File: src/rtl/periph_bus_arbiter.sv
// periph_bus_arbiter
// Two-requester (CPU = port 0, debug/DMA = port 1) round-robin arbiter in front
// of a peripheral register block. A transaction is sampled in IDLE, driven on the
// bus for one ACCESS cycle, and acknowledged by a one-cycle done pulse in RESP.
// Optional feature: define PERIPH_ARB_LOCK_EN to honour req_lock, which lets the
// current owner keep the bus for up to four consecutive locked grants.
module periph_bus_arbiter (
  input  logic        clock,
  input  logic        reset_n,
  input  logic [1:0]  req,
  input  logic [1:0]  req_mode,
  input  logic [63:0] req_address,
  input  logic [63:0] req_wdata,
  input  logic [1:0]  req_lock,
  output logic [1:0]  grant,
  output logic [1:0]  done,
  output logic [31:0] rdata,
  output logic [31:0] periph_address,
  output logic        periph_mode,
  output logic [31:0] periph_data_in,
  input  logic [31:0] periph_data_out
);

  typedef enum logic [1:0] {
    S_IDLE   = 2'd0,
    S_ACCESS = 2'd1,
    S_RESP   = 2'd2
  } state_t;

  state_t      r_state;
  state_t      w_state_nxt;

  logic        r_last;        // port that received the most recent grant
  logic [1:0]  r_grant;
  logic [1:0]  r_done;
  logic [31:0] r_rdata;
  logic [31:0] r_paddr;
  logic        r_pmode;
  logic [31:0] r_pdata;

  logic        w_winner;
  logic        w_last_nxt;
  logic [1:0]  w_grant_nxt;
  logic [1:0]  w_done_nxt;
  logic [31:0] w_rdata_nxt;
  logic [31:0] w_paddr_nxt;
  logic        w_pmode_nxt;
  logic [31:0] w_pdata_nxt;

`ifdef PERIPH_ARB_LOCK_EN
  logic [2:0]  r_lock_cnt;    // consecutive locked grants so far
  logic        r_lock_pend;   // previous owner asked to keep the bus
  logic [2:0]  w_lock_cnt_nxt;
  logic        w_lock_pend_nxt;
  logic        w_lock_hit;
`else
  // Lock hint has no function in this build; fold it so it is visibly consumed.
  logic        w_unused_lock;
  assign w_unused_lock = ^req_lock;
`endif

  // Pick the requester that wins an IDLE arbitration this cycle.
  always_comb begin
    w_winner = 1'b0;
    if (req == 2'b11) begin
      w_winner = ~r_last;
    end else if (req[1]) begin
      w_winner = 1'b1;
    end else begin
      w_winner = 1'b0;
    end
`ifdef PERIPH_ARB_LOCK_EN
    // A pending lock keeps the previous owner, unless four locked grants are used up.
    w_lock_hit = r_lock_pend && (r_lock_cnt < 3'd4) && req[r_last];
    if (w_lock_hit) begin
      w_winner = r_last;
    end else begin
      w_winner = w_winner;
    end
`endif
  end

  // State register.
  always_ff @(posedge clock or negedge reset_n) begin
    if (!reset_n) begin
      r_state <= S_IDLE;
    end else begin
      r_state <= w_state_nxt;
    end
  end

  // Next-state logic: IDLE waits for a request, ACCESS and RESP last one cycle each.
  always_comb begin
    w_state_nxt = S_IDLE;
    case (r_state)
      S_IDLE: begin
        if (|req) begin
          w_state_nxt = S_ACCESS;
        end else begin
          w_state_nxt = S_IDLE;
        end
      end
      S_ACCESS: w_state_nxt = S_RESP;
      S_RESP:   w_state_nxt = S_IDLE;
      default:  w_state_nxt = S_IDLE;
    endcase
  end

  // Output logic: next values of the registered bus, grant, done and rdata.
  always_comb begin
    w_grant_nxt = 2'b00;
    w_done_nxt  = 2'b00;
    w_rdata_nxt = r_rdata;
    w_paddr_nxt = 32'h0000_0000;
    w_pmode_nxt = 1'b0;
    w_pdata_nxt = 32'h0000_0000;
    w_last_nxt  = r_last;
`ifdef PERIPH_ARB_LOCK_EN
    w_lock_cnt_nxt  = r_lock_cnt;
    w_lock_pend_nxt = r_lock_pend;
`endif
    case (r_state)
      S_IDLE: begin
        if (|req) begin
          // Capture the winner's request; later input changes are ignored.
          w_grant_nxt = w_winner ? 2'b10 : 2'b01;
          w_paddr_nxt = w_winner ? req_address[63:32] : req_address[31:0];
          w_pdata_nxt = w_winner ? req_wdata[63:32] : req_wdata[31:0];
          w_pmode_nxt = req_mode[w_winner];
          w_last_nxt  = w_winner;
`ifdef PERIPH_ARB_LOCK_EN
          if (r_lock_cnt == 3'd4) begin
            w_lock_cnt_nxt = 3'd0;
          end else if (req_lock[w_winner]) begin
            w_lock_cnt_nxt = r_lock_cnt + 3'd1;
          end else begin
            w_lock_cnt_nxt = 3'd0;
          end
`endif
        end else begin
          w_grant_nxt = 2'b00;
        end
      end
      S_ACCESS: begin
        // Bus is released for RESP; the owner keeps grant and receives done.
        w_grant_nxt = r_grant;
        w_done_nxt  = r_grant;
        if (r_pmode) begin
          w_rdata_nxt = r_rdata;
        end else begin
          w_rdata_nxt = periph_data_out;
        end
      end
      S_RESP: begin
        w_grant_nxt = 2'b00;
`ifdef PERIPH_ARB_LOCK_EN
        w_lock_pend_nxt = r_grant[1] ? req_lock[1] : req_lock[0];
`endif
      end
      default: begin
        w_grant_nxt = 2'b00;
      end
    endcase
  end

  // Output and arbitration-history registers.
  always_ff @(posedge clock or negedge reset_n) begin
    if (!reset_n) begin
      r_grant <= 2'b00;
      r_done  <= 2'b00;
      r_rdata <= 32'h0000_0000;
      r_paddr <= 32'h0000_0000;
      r_pmode <= 1'b0;
      r_pdata <= 32'h0000_0000;
      r_last  <= 1'b1;
    end else begin
      r_grant <= w_grant_nxt;
      r_done  <= w_done_nxt;
      r_rdata <= w_rdata_nxt;
      r_paddr <= w_paddr_nxt;
      r_pmode <= w_pmode_nxt;
      r_pdata <= w_pdata_nxt;
      r_last  <= w_last_nxt;
    end
  end

`ifdef PERIPH_ARB_LOCK_EN
  // Lock bookkeeping registers.
  always_ff @(posedge clock or negedge reset_n) begin
    if (!reset_n) begin
      r_lock_cnt  <= 3'd0;
      r_lock_pend <= 1'b0;
    end else begin
      r_lock_cnt  <= w_lock_cnt_nxt;
      r_lock_pend <= w_lock_pend_nxt;
    end
  end
`endif

  assign grant          = r_grant;
  assign done           = r_done;
  assign rdata          = r_rdata;
  assign periph_address = r_paddr;
  assign periph_mode    = r_pmode;
  assign periph_data_in = r_pdata;

endmodule
File: config.mk
export PLATFORM = ihp-sg13g2
export DESIGN_NAME = periph_bus_arbiter
export DESIGN_NICKNAME = d
export VERILOG_FILES = /design/src/rtl/periph_bus_arbiter.sv
export SDC_FILE = /design/constraint.sdc
export NUM_CORES = 1
export LEC_CHECK = 0
export ABC_AREA = 0
export BUFFER_PORTS_ARGS = -buffer_cell sg13g2_buf_2
export CORE_ASPECT_RATIO = 2
export CORE_UTILIZATION = 45
export DETAILED_ROUTE_END_ITERATION = 6
export GPL_TIMING_DRIVEN = 0
export PLACE_DENSITY = 0.89
export SLEW_MARGIN = 30
export SYNTH_ARGS = -nofsm -noshare
export SYNTH_HDL_FRONTEND = slang
export SYNTH_SLANG_ARGS = --single-unit
File: constraint.sdc
create_clock -name clock -period 2.1 [get_ports clock]
set_input_delay 0.21 -clock clock [delete_from_list [all_inputs] [get_ports clock]]
set_output_delay 0.21 -clock clock [all_outputs]
set_load 0.05 [all_outputs]
# After elaboration in Yosys (flattened, before gate mapping)
# Cells that the tools add are included.
dict set report totals {
  reg_bits 104
  input_bits 168
  output_inout_bits 101
}
dict set report op_classes {
  n_lt_le_gt_ge 1
  eq_ne 2
  n_mux 18
  bitwise 2
  reduce_logical 4
}
# cell count
set ops {}
lappend ops {{32-bit 2-to-1 mux} 6}
lappend ops {{2-bit one-hot mux with 2 select lines} 2}
lappend ops {{1-bit 2-to-1 mux} 7}
lappend ops {{2-bit 2-to-1 mux} 3}
lappend ops {{2-bit AND reduction} 2}
lappend ops {{2-bit by 1-bit == test with 1-bit output, second input constant} 1}
lappend ops {{2-bit == test, second input constant} 1}
lappend ops {{2-bit zero test} 1}
lappend ops {{1-bit by 2-bit less-than comparator with 1-bit output, second input constant} 1}
lappend ops {{1-bit inverter} 2}
lappend ops {{2-bit OR reduction} 1}

# Logic depth before layout (Yosys ltp)
# Gate-level depths: netlist of the first run.
dict set report logic_depth {
  depth_word 6
  ltp_mapped 6
}

# Worst setup path after synthesis of the first run
# Ideal clock, no wire load.
dict set report synth_timing {
  kind {reg2reg}
  from {register r_state[0]}
  to {register r_rdata[10] (netlist: rdata[10])}
  setup_time_ns 0.123
  t_arrival_ns 0.753
  t_required_ns 1.977
  slack_ns 1.223
  stages_incl_launch_ff 6
  synth_period_minus_slack_ns 0.877
  path_cell_list {dfrbpq_1 > nor2b_2 > nor2b_2 > buf_8 > buf_16 > mux2_1}
}
dict set report synth_between {
  elab_chain_len 2
}
# element line
set synth_lines {}
lappend synth_lines {{start: declaration} 30} ;# state_t r_state;
lappend synth_lines {{start signal: assignment} 88} ;# r_state <= w_state_nxt;
lappend synth_lines {{2-bit by 1-bit == test with 1-bit output} 122} ;# case (r_state)
lappend synth_lines {{2-bit AND reduction (no line)} n/a}
lappend synth_lines {{end signal: assignment} 179} ;# r_rdata <= w_rdata_nxt;
lappend synth_lines {{end: declaration} 36} ;# logic [31:0] r_rdata;
# No other way between the ends.
# A chain may end at the register's enable or synchronous reset.

# Worst setup path after layout of the first run
dict set report layout_timing {
  from {register r_last}
  to {register r_paddr[11] (netlist: periph_address[11])}
}
dict set report layout_between {
  elab_chain_len 5
}
# element line
set layout_lines {}
lappend layout_lines {{start: declaration} 33} ;# logic r_last;
lappend layout_lines {{start signal: assignment} 183} ;# r_last <= w_last_nxt;
lappend layout_lines {{1-bit inverter} 66} ;# w_winner = ~r_last;
lappend layout_lines {{1-bit 2-to-1 mux} 65} ;# if (req == 2'b11) begin
lappend layout_lines {{32-bit 2-to-1 mux} 127} ;# w_paddr_nxt = w_winner ? req_address[63:32] : req_address[31:0];
lappend layout_lines {{32-bit 2-to-1 mux} 124} ;# if (|req) begin
lappend layout_lines {{32-bit 2-to-1 mux} 122}
lappend layout_lines {{named net w_paddr_nxt[11]} 46} ;# logic [31:0] w_paddr_nxt;
lappend layout_lines {{end signal: assignment} 180} ;# r_paddr <= w_paddr_nxt;
lappend layout_lines {{end: declaration} 37} ;# logic [31:0] r_paddr;
# The timed path passes the listed nets, and every way through them passes these cells.

==> summary.log, run 1 <==
INFO  outcome        run_status=complete, but fails checks
INFO  outcome        failed_checks=max-fanout violations
INFO  worst_hold_path hold_path.startpoint=req_address[59]
INFO  logic_synthesis yosys.cell_types.count=19
INFO  logic_synthesis synth.ff_latch_count=104
INFO  detailed_routing total_wirelength_of_the_detailed_routed_design=25.3mm
INFO  logic_synthesis post_synth.cell_area_avg=20.8squm
INFO  detailed_routing ant_nets=0
INFO  clocking       cts_inserted_buffers=17
INFO  clocking       post_cts_resized=0
INFO  sta            layout_worst_path_cycle_share=66.8%
INFO  power          power_per_cell_area=735nW/um^2
INFO  logic_synthesis mappedNetlistArea=8130squm
INFO  global_route   grt_start_max_net_pins=17
INFO  sta            rsz_0062_raised_after_global_routing=false
INFO  sta            pins_over_their_fanout_limit=1
INFO  worst_hold_path hp-class=input pin to flip-flop
INFO  floorplanning  fp.dieH=225um
INFO  place          port_buffers=265
INFO  logic_synthesis yosys_most_used_dff=dfrbpq_1
INFO  global_route   groute.usage.overall=11.8%
INFO  clocking       htree_levels=4
INFO  floorplanning  placementRows=49
INFO  power          peakVddDrop=0.00747V
INFO  global_route   grt_antenna_before_repair=0
INFO  sta            maximum_frequency_from_static_timing_analysis=713MHz
INFO  global_route   grt_pass1_vias=4,514
INFO  sta            finalSetupTns=0ns
INFO  layout         num_antenna_cells=0
INFO  clocking       post-cts-setup-buffer-count=0
INFO  worst_setup_path regToRegStartpoint=r_last
INFO  logic_synthesis syn_inst=391
INFO  place          place.gp.congestion=0.610
INFO  floorplanning  die_w=130um
INFO  sta            worst_slew_margin_rel=89.2%
INFO  floorplanning  floorplan.die_area=29,300squm
INFO  worst_setup_path timing.critical_path.from_type=flip-flop
INFO  sta            final_hold_violations=0
INFO  floorplanning  io-pin-count=269
INFO  logic_synthesis postSynthNetCount=559
INFO  job            maxCapViolCount=0
INFO  detailed_routing wire_per_inst=34.3um
INFO  detailed_routing router_iterations_before_antenna_repair=4
INFO  power          power.static_leakage=0.461uW
INFO  floorplanning  initial_utilization=46.4%
INFO  logic_synthesis post-synth-top-count-cell=dfrbpq_1
INFO  place          detailed_place_hpwl=21.1mm
INFO  clocking       clock_tree_from_tritoncts=built
INFO  floorplanning  floorplan.core_area=17,500squm
INFO  floorplanning  tapCellCount=0
INFO  detailed_routing dr_total_vias=4,532
INFO  logic_synthesis yosys_warnings=1
INFO  sta            period_minus_ws_final=1.40ns
INFO  logic_synthesis synthDominantCellAreaShare=62.6%
INFO  layout         post_route_cells_drive_above_1_share=42.7%
INFO  detailed_routing post-route-drc-count=0
INFO  clocking       clk_latency=0.30ns
INFO  sta            final_max_slew_viol_count=0
INFO  detailed_routing detailedRoute.firstIterationViolations=297
INFO  sta            setup_viol=0
INFO  logic_synthesis netlist_top_cells_count=dfrbpq_1, o21ai_1, a21oi_1, nand3_1, mux2_1
INFO  clocking       cts-root-buf=buf_8
INFO  worst_setup_path path_max_fanout=8
INFO  sta            timing_worst_slew_pin_value=0.270ns
INFO  clocking       clkSinkCount=104
INFO  layout         net_count_reported_at_finish=899
INFO  logic_synthesis synth.largest_area_cell=dfrbpq_1
INFO  sta            fin_worst_skew=0.00490ns
INFO  global_route   wire_length_of_the_first_global_routing_pass=36.7mm
INFO  layout         final_core_utilization=67.0%
INFO  clocking       post_cts_hold_buffer_count=0
INFO  global_route   grt_total_ovfl=0
INFO  worst_setup_path worstSetupStartpoint=r_last
INFO  layout         fillers=821
INFO  layout         area.growth.synth_to_final=44.3%
INFO  clocking       clockBufferDepth=2
INFO  detailed_routing detail_route.vias_per_cell=6.15
INFO  worst_setup_path regToRegSetupSlack=0.70ns
INFO  worst_setup_path worst_ep_arrival_time=1.57ns
INFO  clocking       clk_pin_slew_worst_paths=0.03ns
INFO  worst_setup_path worst_ep_required=2.27ns
INFO  worst_setup_path worst_setup_path_type=flip-flop to flip-flop
INFO  logic_synthesis top_cells_by_area_in_the_synthesized_netlist=dfrbpq_1, o21ai_1, a21oi_1, nand3_1, mux2_1
INFO  worst_setup_path timing.critical_path.to_type=flip-flop
INFO  logic_synthesis synth-seq-area-share=62.6%
## layout by cell type (no fill, tap or decap)
master      n
buf_16     19
nand2_1     3
buf_4       2
o21ai_1    67
inv_1      10
mux2_1     31
nand3_1    65
nor2_1      2
nand3b_1    1
inv_2       1
nor2b_2     3
dfrbpq_1  104
buf_2     284
buf_1      71
a21oi_1    66
nand2b_1    1
mux2_2      2
buf_8       4
and2_1      1
## critical path, cell delays in order, from the launching register on
cell and delay, ns:
dfrbpq_1 0.20, nand2b_1 0.08, buf_2 0.11, buf_8 0.09
buf_1 0.19, buf_2 0.14, buf_1 0.16, nand3_1 0.20
a21oi_1 0.10
## final cells by class
class	instances	area (sq um)	share of cell area (%)
Multi-Input combinational cell	242	2500	21.3
Buffer	42	517	4.41
Clock inverter	8	43.5	0.371
Sequential cell	104	5090	43.4
Clock buffer	17	749	6.38
Timing Repair Buffer	321	2810	23.9
Inverter	3	18.1	0.155
## metal layers
layer,wire length (um),share of wire (%),track usage (%),vias to the layer above
Metal5,8,0.032,0,-
Metal4,1290,5.1,0.990,3
Metal3,10800,43,17.0,207
Metal2,13200,52,31.1,2149
Metal1,-,-,-,2173
## power by group
group          switching [uW]  total, uW  internal (uW)
clock network             572       1720           1150
logic                    1990       3070           1080
registers                 187       3840           3650
## kinds of logic after synthesis
| family | share of synthesized area, % |
|---|---|
| muxes | 7.41 |
| DFF | 62.6 |
| and+or+nand+nor | 8.54 |
| buffers and inverters | 6.58 |
| AOI/OAI and AO/OA | 14.8 |
## registers in the layout (all words and copies together), names as in the netlist
register,flops
grant,2
done,2
rdata,32
r_last,1
periph_mode,1
periph_address,32
periph_data_in,32
r_state,2
## through the flow
step / total power (uW) / hold slack (ns) / setup WS, ns / cell area [sq um] / std cells
floorplan: 5860 / 0.251 / 1.22 / 8130 / 391
global placement: 6730 / 0.262 / 0.417 / 10500 / 656
detailed placement: 6920 / 0.281 / 0.640 / 10900 / 711
CTS: 8670 / 0.0730 / 0.679 / 11700 / 736
global route: 8930 / 0.0585 / 0.574 / 11700 / 737
finish: 8630 / 0.0904 / 0.697 / 11700 / 737
## path summary, 6_finish.rpt
check | end | cells after the start
setup / recovery | periph_address[11] | 8
hold / removal | periph_address[27] | 3
setup reg to reg | periph_address[11] | 8
hold reg to reg | grant[1] | 1
max in group asynchronous | periph_data_in[21] | 4
min in group asynchronous | periph_data_in[8] | 2
Note: power is estimated with default switching activity, not from simulation.
==> run 2: changes to the inputs <==
--- a/config.mk
+++ b/config.mk
@@ -5,13 +5,13 @@
 export SDC_FILE = /design/constraint.sdc
 export NUM_CORES = 1
 export LEC_CHECK = 0
-export ABC_AREA = 0
+export ABC_AREA = 1
 export BUFFER_PORTS_ARGS = -buffer_cell sg13g2_buf_2
 export CORE_ASPECT_RATIO = 2
 export CORE_UTILIZATION = 45
 export DETAILED_ROUTE_END_ITERATION = 6
 export GPL_TIMING_DRIVEN = 0
-export PLACE_DENSITY = 0.89
+export PLACE_DENSITY = 0.87
 export SLEW_MARGIN = 30
 export SYNTH_ARGS = -nofsm -noshare
 export SYNTH_HDL_FRONTEND = slang
==> constraint.sdc (replaced) <==
create_clock -name clock -period 1.3 [get_ports clock]
set_input_delay 0.13 -clock clock [delete_from_list [all_inputs] [get_ports clock]]
set_output_delay 0.13 -clock clock [all_outputs]
set_load 0.05 [all_outputs]
==> summary.log, run 2 <==
INFO  sta            final_hold_violations=0 [unchanged]
INFO  sta            period_minus_ws_final=1.19ns [-0.210 ns]
INFO  clocking       clk_pin_slew_worst_paths=0.03ns [about the same]
INFO  detailed_routing ant_nets=0 [unchanged]
INFO  outcome        run_status=complete, but fails checks
INFO  power          power.static_leakage=0.531uW [+15%]
INFO  logic_synthesis syn_inst=579 [+48%]
INFO  logic_synthesis synthDominantCellAreaShare=56.0% [-6.6 points]
INFO  worst_hold_path hp-class=input pin to flip-flop
INFO  logic_synthesis yosys_warnings=1 [unchanged]
INFO  sta            maximum_frequency_from_static_timing_analysis=838MHz [+18%]
INFO  floorplanning  placementRows=52 [+6.1%]
INFO  sta            layout_worst_path_cycle_share=91.8% [+25 points]
INFO  floorplanning  tapCellCount=0 [unchanged]
INFO  logic_synthesis yosys.cell_types.count=18 [-1]
INFO  sta            setup_viol=0 [unchanged]
INFO  logic_synthesis synth-seq-area-share=56.0% [-6.6 points]
INFO  global_route   wire_length_of_the_first_global_routing_pass=36.7mm [about the same]
INFO  detailed_routing post-route-drc-count=0 [unchanged]
INFO  floorplanning  fp.dieH=236um [+4.8%]
INFO  floorplanning  die_w=136um [+4.2%]
INFO  clocking       post-cts-setup-buffer-count=0 [unchanged]
INFO  clocking       clk_latency=0.30ns [about the same]
INFO  worst_setup_path timing.reg2reg.worst_path_depth=9 [+1]
INFO  worst_setup_path worst_ep_required=1.48ns [-0.79 ns]
INFO  global_route   grt_total_ovfl=0 [unchanged]
INFO  global_route   grt_pass1_vias=4,722 [+4.6%]
INFO  worst_setup_path timing.critical_path.to_type=flip-flop
INFO  layout         num_antenna_cells=0 [unchanged]
INFO  worst_setup_path worst_ep_arrival_time=1.37ns [-0.20 ns]
INFO  layout         net_count_reported_at_finish=1,090 [+21%]
INFO  detailed_routing detailedRoute.firstIterationViolations=279 [-6.1%]
INFO  logic_synthesis postSynthNetCount=747 [+34%]
INFO  global_route   grt_antenna_before_repair=0 [unchanged]
INFO  outcome        failed_checks=max-fanout violations
INFO  power          finalPower=14,700uW [+70%]
INFO  layout         sequential_cell_area=5090squm [unchanged]
INFO  place          place.gp.congestion=0.622 [+1.9%]
INFO  global_route   groute.usage.overall=10.8% [-0.95 points]
INFO  job            maxCapViolCount=0 [unchanged]
INFO  clocking       htree_levels=4 [unchanged]
INFO  layout         layout_common_cells=buf_2, inv_1, dfrbpq_1
INFO  layout         final_common_cell=buf_2
INFO  clocking       clockBufferDepth=2 [unchanged]
INFO  sta            worst_slew_margin_rel=90.5% [+1.2 points]
INFO  worst_setup_path timing.rr.end=periph_address[19]
INFO  logic_synthesis mappedNetlistArea=9090squm [+12%]
INFO  logic_synthesis post_synth.cell_area_avg=15.7squm [-25%]
INFO  global_route   grt_start_max_net_pins=17 [unchanged]
INFO  sta            fin_worst_skew=0.00468ns [-0.000218 ns]
INFO  layout         post_route_cells_drive_above_1_share=36.6% [-6.1 points]
INFO  sta            finalSetupTns=0ns [unchanged]
INFO  logic_synthesis netlist_top_cells_count=dfrbpq_1, inv_1, nand2_1, nand2b_1, nand3_1
INFO  logic_synthesis yosys_most_used_dff=dfrbpq_1
INFO  detailed_routing total_wirelength_of_the_detailed_routed_design=25.6mm [+1.3%]
INFO  sta            pins_over_their_fanout_limit=1 [unchanged]
INFO  floorplanning  io-pin-count=269 [unchanged]
INFO  detailed_routing dr_total_vias=4,861 [+7.3%]
INFO  logic_synthesis synth.largest_area_cell=dfrbpq_1
INFO  worst_setup_path regToRegSetupSlack=0.11ns [-0.59 ns]
INFO  worst_hold_path hold_depth=3 [unchanged]
INFO  worst_setup_path timing.critical_path.from_type=flip-flop
INFO  layout         multi_input_comb_area=2920squm [+17%]
INFO  worst_setup_path worst_setup_path_type=flip-flop to flip-flop
INFO  floorplanning  floorplan.core_area=19,600squm [+12%]
INFO  sta            rsz_0062_raised_after_global_routing=false
INFO  clocking       clkSinkCount=104 [unchanged]
INFO  floorplanning  floorplan.die_area=32,000squm [+9.2%]
INFO  clocking       cts_inserted_buffers=17 [unchanged]
INFO  worst_setup_path regToRegStartpoint=r_last
INFO  detailed_routing router_iterations_before_antenna_repair=5 [+1]
INFO  worst_hold_path hold_path.startpoint=periph_data_out[18]
INFO  place          dp.cells=896 [+26%]
INFO  layout         fillers=955 [+16%]
INFO  floorplanning  initial_utilization=46.3% [-0.11 points]
INFO  clocking       cts-root-buf=buf_8
INFO  logic_synthesis top_cells_by_area_in_the_synthesized_netlist=dfrbpq_1, nand2_1, nand2b_1, nand3_1, inv_1
INFO  detailed_routing wire_per_inst=27.6um [-20%]
INFO  layout         area.growth.synth_to_final=40.7%
INFO  sta            final_max_slew_viol_count=0 [unchanged]
INFO  power          power_per_cell_area=1150nW/um^2 [+56%]
INFO  place          port_buffers=265 [unchanged]
INFO  detailed_routing detail_route.vias_per_cell=5.24 [-15%]
INFO  logic_synthesis synth.ff_latch_count=104 [unchanged]
INFO  worst_hold_path whs_endpoint=rdata[18]
INFO  clocking       clock_tree_from_tritoncts=built
INFO  worst_setup_path path_max_fanout=8 [unchanged]
INFO  sta            timing_worst_slew_pin_value=0.239ns [-0.0312 ns]
INFO  place          detailed_place_hpwl=21.2mm [+0.36%]
INFO  power          peakVddDrop=0.0121V [+62%]
INFO  logic_synthesis post-synth-top-count-cell=dfrbpq_1
INFO  layout         finalNonFillerCells=928 [+26%]
run 2: timing repair:
item	CTS	global route
endpoints found under the setup margin	16	34
hold endpoints to repair	7	0
hold buffers	7	0
gates resized for setup	1	5
run 2: worst max-delay path, cell delays in order (launching register included):
cell	delay (ns)
dfrbpq_1	0.17
inv_2	0.04
nand2_2	0.07
nand2_2	0.06
buf_8	0.08
buf_2	0.14
buf_4	0.14
buf_1	0.20
nand2b_1	0.10
nor2b_1	0.09
run 2: worst max path at each step:
stage,from,endpoint,depth (start not counted)
after global placement,reset_n,rdata[27],1
after floorplan,periph_mode,rdata[23],5
final,r_last,periph_address[19],9
after detailed placement,r_state[1],periph_address[19],10
after global routing,r_state[1],periph_address[19],10
after CTS,r_last,periph_address[19],9
run 2: metal layers:
layer   vias to the layer above  global-route usage, %  wire [um]
Metal3                      166                   16.2      11200
Metal5                        -                      0          0
Metal1                     2515                      -          -
Metal4                        0                 0.0714       1250
Metal2                     2180                   28.2      13200
run 2: power by group:
| group | switching [uW] | internal [uW] |
|---|---|---|
| registers | 282 | 6080 |
| clock network | 943 | 1860 |
| logic | 3730 | 1780 |
| total | 4960 | 9720 |
run 2: per-stage QoR:
step	setup WS [ns]	cell area (sq um)	util, %	hold slack [ns]
final	0.107	12800	65.2	0.0148
after global routing	0.0219	12800	65.2	0.000576
after CTS	0.0135	12800	65.1	0.000142
after detailed placement	-0.0316	11900	60.5	0.278
after global placement	-0.361	11500	58.6	0.268
after floorplan	0.449	9090	-	0.227
run 2: kinds of logic (layout without fill, tap and decap cells):
group / after synthesis / count (layout) / share of synthesized area (%)
buffers and inverters: 138 / 487 / 11.8
and+or+nand+nor: 303 / 303 / 28.7
DFF: 104 / 104 / 56.0
AOI/OAI and AO/OA: 34 / 34 / 3.39
run 2: area by class of cell:
class                           instances  share of cell area [%]
Clock buffer                           17                    5.86
Buffer                                 37                    4.09
Inverter                              101                    4.33
Clock inverter                          8                   0.340
Timing Repair Buffer                  324                    22.7
Sequential cell                       104                    39.8
Multi-Input combinational cell        337                    22.8
==> run 3: changes to the inputs <==
--- a/config.mk
+++ b/config.mk
@@ -5,13 +5,12 @@
 export SDC_FILE = /design/constraint.sdc
 export NUM_CORES = 1
 export LEC_CHECK = 0
-export ABC_AREA = 1
 export BUFFER_PORTS_ARGS = -buffer_cell sg13g2_buf_2
 export CORE_ASPECT_RATIO = 2
 export CORE_UTILIZATION = 45
 export DETAILED_ROUTE_END_ITERATION = 6
 export GPL_TIMING_DRIVEN = 0
-export PLACE_DENSITY = 0.87
+export PLACE_DENSITY = 0.89
 export SLEW_MARGIN = 30
 export SYNTH_ARGS = -nofsm -noshare
 export SYNTH_HDL_FRONTEND = slang
==> summary.log, run 3 (synthesized netlist as in run 1, its figures left out) <==
INFO  outcome        run_status=complete, but fails checks
INFO  outcome        failed_checks=max-fanout violations
INFO  floorplanning  tapCellCount=0 [unchanged]
INFO  worst_hold_path hp-class=input pin to flip-flop
INFO  worst_setup_path worst_ep_arrival_time=1.42ns [+0.05 ns]
INFO  detailed_routing detailedRoute.firstIterationViolations=282 [+1.1%]
INFO  clocking       cts_inserted_buffers=17 [unchanged]
INFO  sta            fin_worst_skew=0.00517ns [+0.000491 ns]
INFO  sta            setup_viol=0 [unchanged]
INFO  layout         area.growth.synth_to_final=49.4%
INFO  job            maxCapViolCount=0 [unchanged]
INFO  floorplanning  die_w=130um [-4.0%]
INFO  power          peakVddDrop=0.0127V [+4.4%]
INFO  worst_setup_path worst_setup_path_type=flip-flop to flip-flop
INFO  global_route   grt_metal2_usage=31.7% [+3.5 points]
INFO  global_route   wire_length_of_the_first_global_routing_pass=37.3mm [+1.7%]
INFO  floorplanning  io-pin-count=269 [unchanged]
INFO  layout         layout_common_cells=buf_2, dfrbpq_1, o21ai_1
INFO  power          internal_power=9580uW [-1.4%]
INFO  sta            layout_worst_path_cycle_share=95.7% [+3.9 points]
INFO  worst_setup_path path_max_fanout=8 [unchanged]
INFO  power          power.switching_fraction=31.8% [-1.9 points]
INFO  global_route   grt_util_metal4=1.07% [+1.0 points]
INFO  sta            final_hold_violations=0 [unchanged]
INFO  clocking       htree_levels=4 [unchanged]
INFO  power          power_switching=4480uW [-9.7%]
INFO  power          power_frac_seq=44.2% [+0.9 points]
INFO  detailed_routing router_iterations_before_antenna_repair=4 [-1]
INFO  power          power.static_leakage=0.448uW [-16%]
INFO  power          power_per_cell_area=1160nW/um^2 [+0.81%]
INFO  global_route   grt_busiest_layer=Metal2
INFO  clocking       clk_latency=0.30ns [about the same]
INFO  clocking       clock_tree_from_tritoncts=built
INFO  layout         net_count_reported_at_finish=922 [-15%]
INFO  floorplanning  floorplan.die_area=29,300squm [-8.4%]
INFO  clocking       clockBufferDepth=2 [unchanged]
INFO  worst_setup_path worst_ep_required=1.47ns [about the same]
INFO  detailed_routing ant_nets=0 [unchanged]
INFO  power          comb_power_share=36.0% [-1.6 points]
INFO  detailed_routing total_wirelength_of_the_detailed_routed_design=26.2mm [+2.3%]
INFO  detailed_routing post-route-drc-count=0 [unchanged]
INFO  global_route   grt_pass1_vias=4,591 [-2.8%]
INFO  sta            timing_worst_slew_pin_value=0.268ns [+0.0292 ns]
INFO  sta            worst_slew_margin_rel=89.3% [-1.2 points]
INFO  global_route   grt_total_ovfl=0 [unchanged]
INFO  floorplanning  floorplan.core_area=17,500squm [-11%]
INFO  sta            final_max_slew_viol_count=0 [unchanged]
INFO  worst_setup_path timing.critical_path.to_type=flip-flop
INFO  sta            rsz_0062_raised_after_global_routing=false
INFO  detailed_routing dr_total_vias=4,660 [-4.1%]
INFO  sta            maximum_frequency_from_static_timing_analysis=804MHz [-4.1%]
INFO  floorplanning  placementRows=49 [-5.8%]
INFO  place          place.gp.congestion=0.610 [-1.8%]
INFO  floorplanning  initial_utilization=46.4% [+0.11 points]
INFO  detailed_routing detail_route.vias_per_cell=6.13 [+17%]
INFO  power          share_clk_of_total_power=19.8% [+0.7 points]
INFO  worst_setup_path timing.critical_path.from_type=flip-flop
INFO  layout         final_core_utilization=69.4% [+4.2 points]
INFO  detailed_routing wire_per_inst=34.5um [+25%]
INFO  sta            pins_over_their_fanout_limit=1 [unchanged]
INFO  power          finalPower=14,100uW [-4.2%]
INFO  sta            period_minus_ws_final=1.24ns [+0.0507 ns]
INFO  place          detailed_place_hpwl=21.1mm [-0.35%]
INFO  global_route   groute.usage.overall=12.0% [+1.2 points]
INFO  clocking       clk_pin_slew_worst_paths=0.03ns [about the same]
INFO  clocking       clkSinkCount=104 [unchanged]
INFO  layout         final_common_cell=buf_2
INFO  global_route   grt_start_max_net_pins=17 [unchanged]
INFO  layout         num_antenna_cells=0 [unchanged]
INFO  clocking       cts-root-buf=buf_8
INFO  floorplanning  fp.dieH=225um [-4.6%]
INFO  global_route   use_metal3=17.2% [+1.0 points]
INFO  layout         post_route_cells_drive_above_1_share=42.5% [+5.9 points]
INFO  clocking       post-cts-setup-buffer-count=0 [unchanged]
INFO  global_route   grt_antenna_before_repair=0 [unchanged]
INFO  place          port_buffers=265 [unchanged]
[run 3: changes by cell type in the layout (fill, tap and decap cells not counted), sizes merged, moves of 33 or more]
cell,previous run,this run
nand2,102,3
inv,109,11
a21oi,0,66
nand2b,67,1
nor2b,65,3
mux2,0,33
o21ai,34,67
[run 3: repair_timing]
| action | 4_1_cts | 5_1_grt |
|---|---|---|
| resized for setup | 3 | 8 |
| gates cloned | 0 | 0 |
| hold buffers | 8 | 16 |
| endpoints found under the hold margin | 7 | 16 |
| endpoints found under the setup margin | 15 | 25 |
| pin swaps | 1 | 2 |
[run 3: worst paths after layout]
kind	start	end	slack (ns)	cells after the start
setup / recovery	r_state[0]	rdata[29]	0.06	6
hold / removal	req_address[56]	periph_address[24]	0.02	3
setup reg to reg	r_state[0]	rdata[29]	0.06	6
hold reg to reg	r_state[1]	grant[1]	0.29	1
max in group asynchronous	reset_n	periph_data_in[21]	0.54	4
min in group asynchronous	reset_n	periph_data_in[8]	0.22	2
[run 3: area by class of cell]
cell class | instances | area [sq um]
fillers | 779 | 5360
inverters | 3 | 18.1
clock inverters | 8 | 43.5
flip-flops and latches | 104 | 5100
plain buffers | 41 | 508
repair buffers | 345 | 3230
clock buffers | 17 | 749
multi-input cells | 242 | 2510
[run 3: per-layer routing]
| layer | share of wire, % | routed length (um) | up-vias |
|---|---|---|---|
| Metal2 | 52 | 13500 | 2221 |
| Metal1 | - | - | 2213 |
| Metal4 | 6.0 | 1580 | 2 |
| Metal3 | 42 | 11100 | 224 |
| Metal5 | 0.065 | 17 | - |
[run 3: power by group through the flow]
stage | sequential [uW] | combinational (uW) | clock [uW]
6_report | 6210 | 5060 | 2780
5_1_grt | 6270 | 5310 | 2940
4_1_cts | 6200 | 5000 | 2830
3_5_place_dp | 6230 | 4940 | 0
3_3_place_gp | 6190 | 4690 | 0
2_1_floorplan | 7940 | 1520 | 0
[run 3: metrics by stage]
| step | std cells | setup TNS, ns | area, sq um | setup slack [ns] | hold slack [ns] |
|---|---|---|---|---|---|
| detailed placement | 711 | -0.831 | 10900 | -0.116 | 0.281 |
| finish | 760 | 0 | 12200 | 0.0563 | 0.0153 |
| global route | 760 | 0 | 12200 | 0.00531 | -0.00174 |
| floorplan | 391 | 0 | 8130 | 0.423 | 0.227 |
| global placement | 656 | -27.56 | 10500 | -0.303 | 0.262 |
| CTS | 744 | 0 | 11900 | 0.0135 | 0.0000292 |
[run 3: worst max-delay path, stage by stage, from the launching register on]
cell	delay (ns)
dfrbpq_1	0.20
nor2b_2	0.15
nor2b_2	0.14
buf_8	0.10
buf_16	0.07
buf_1	0.22
mux2_1	0.23
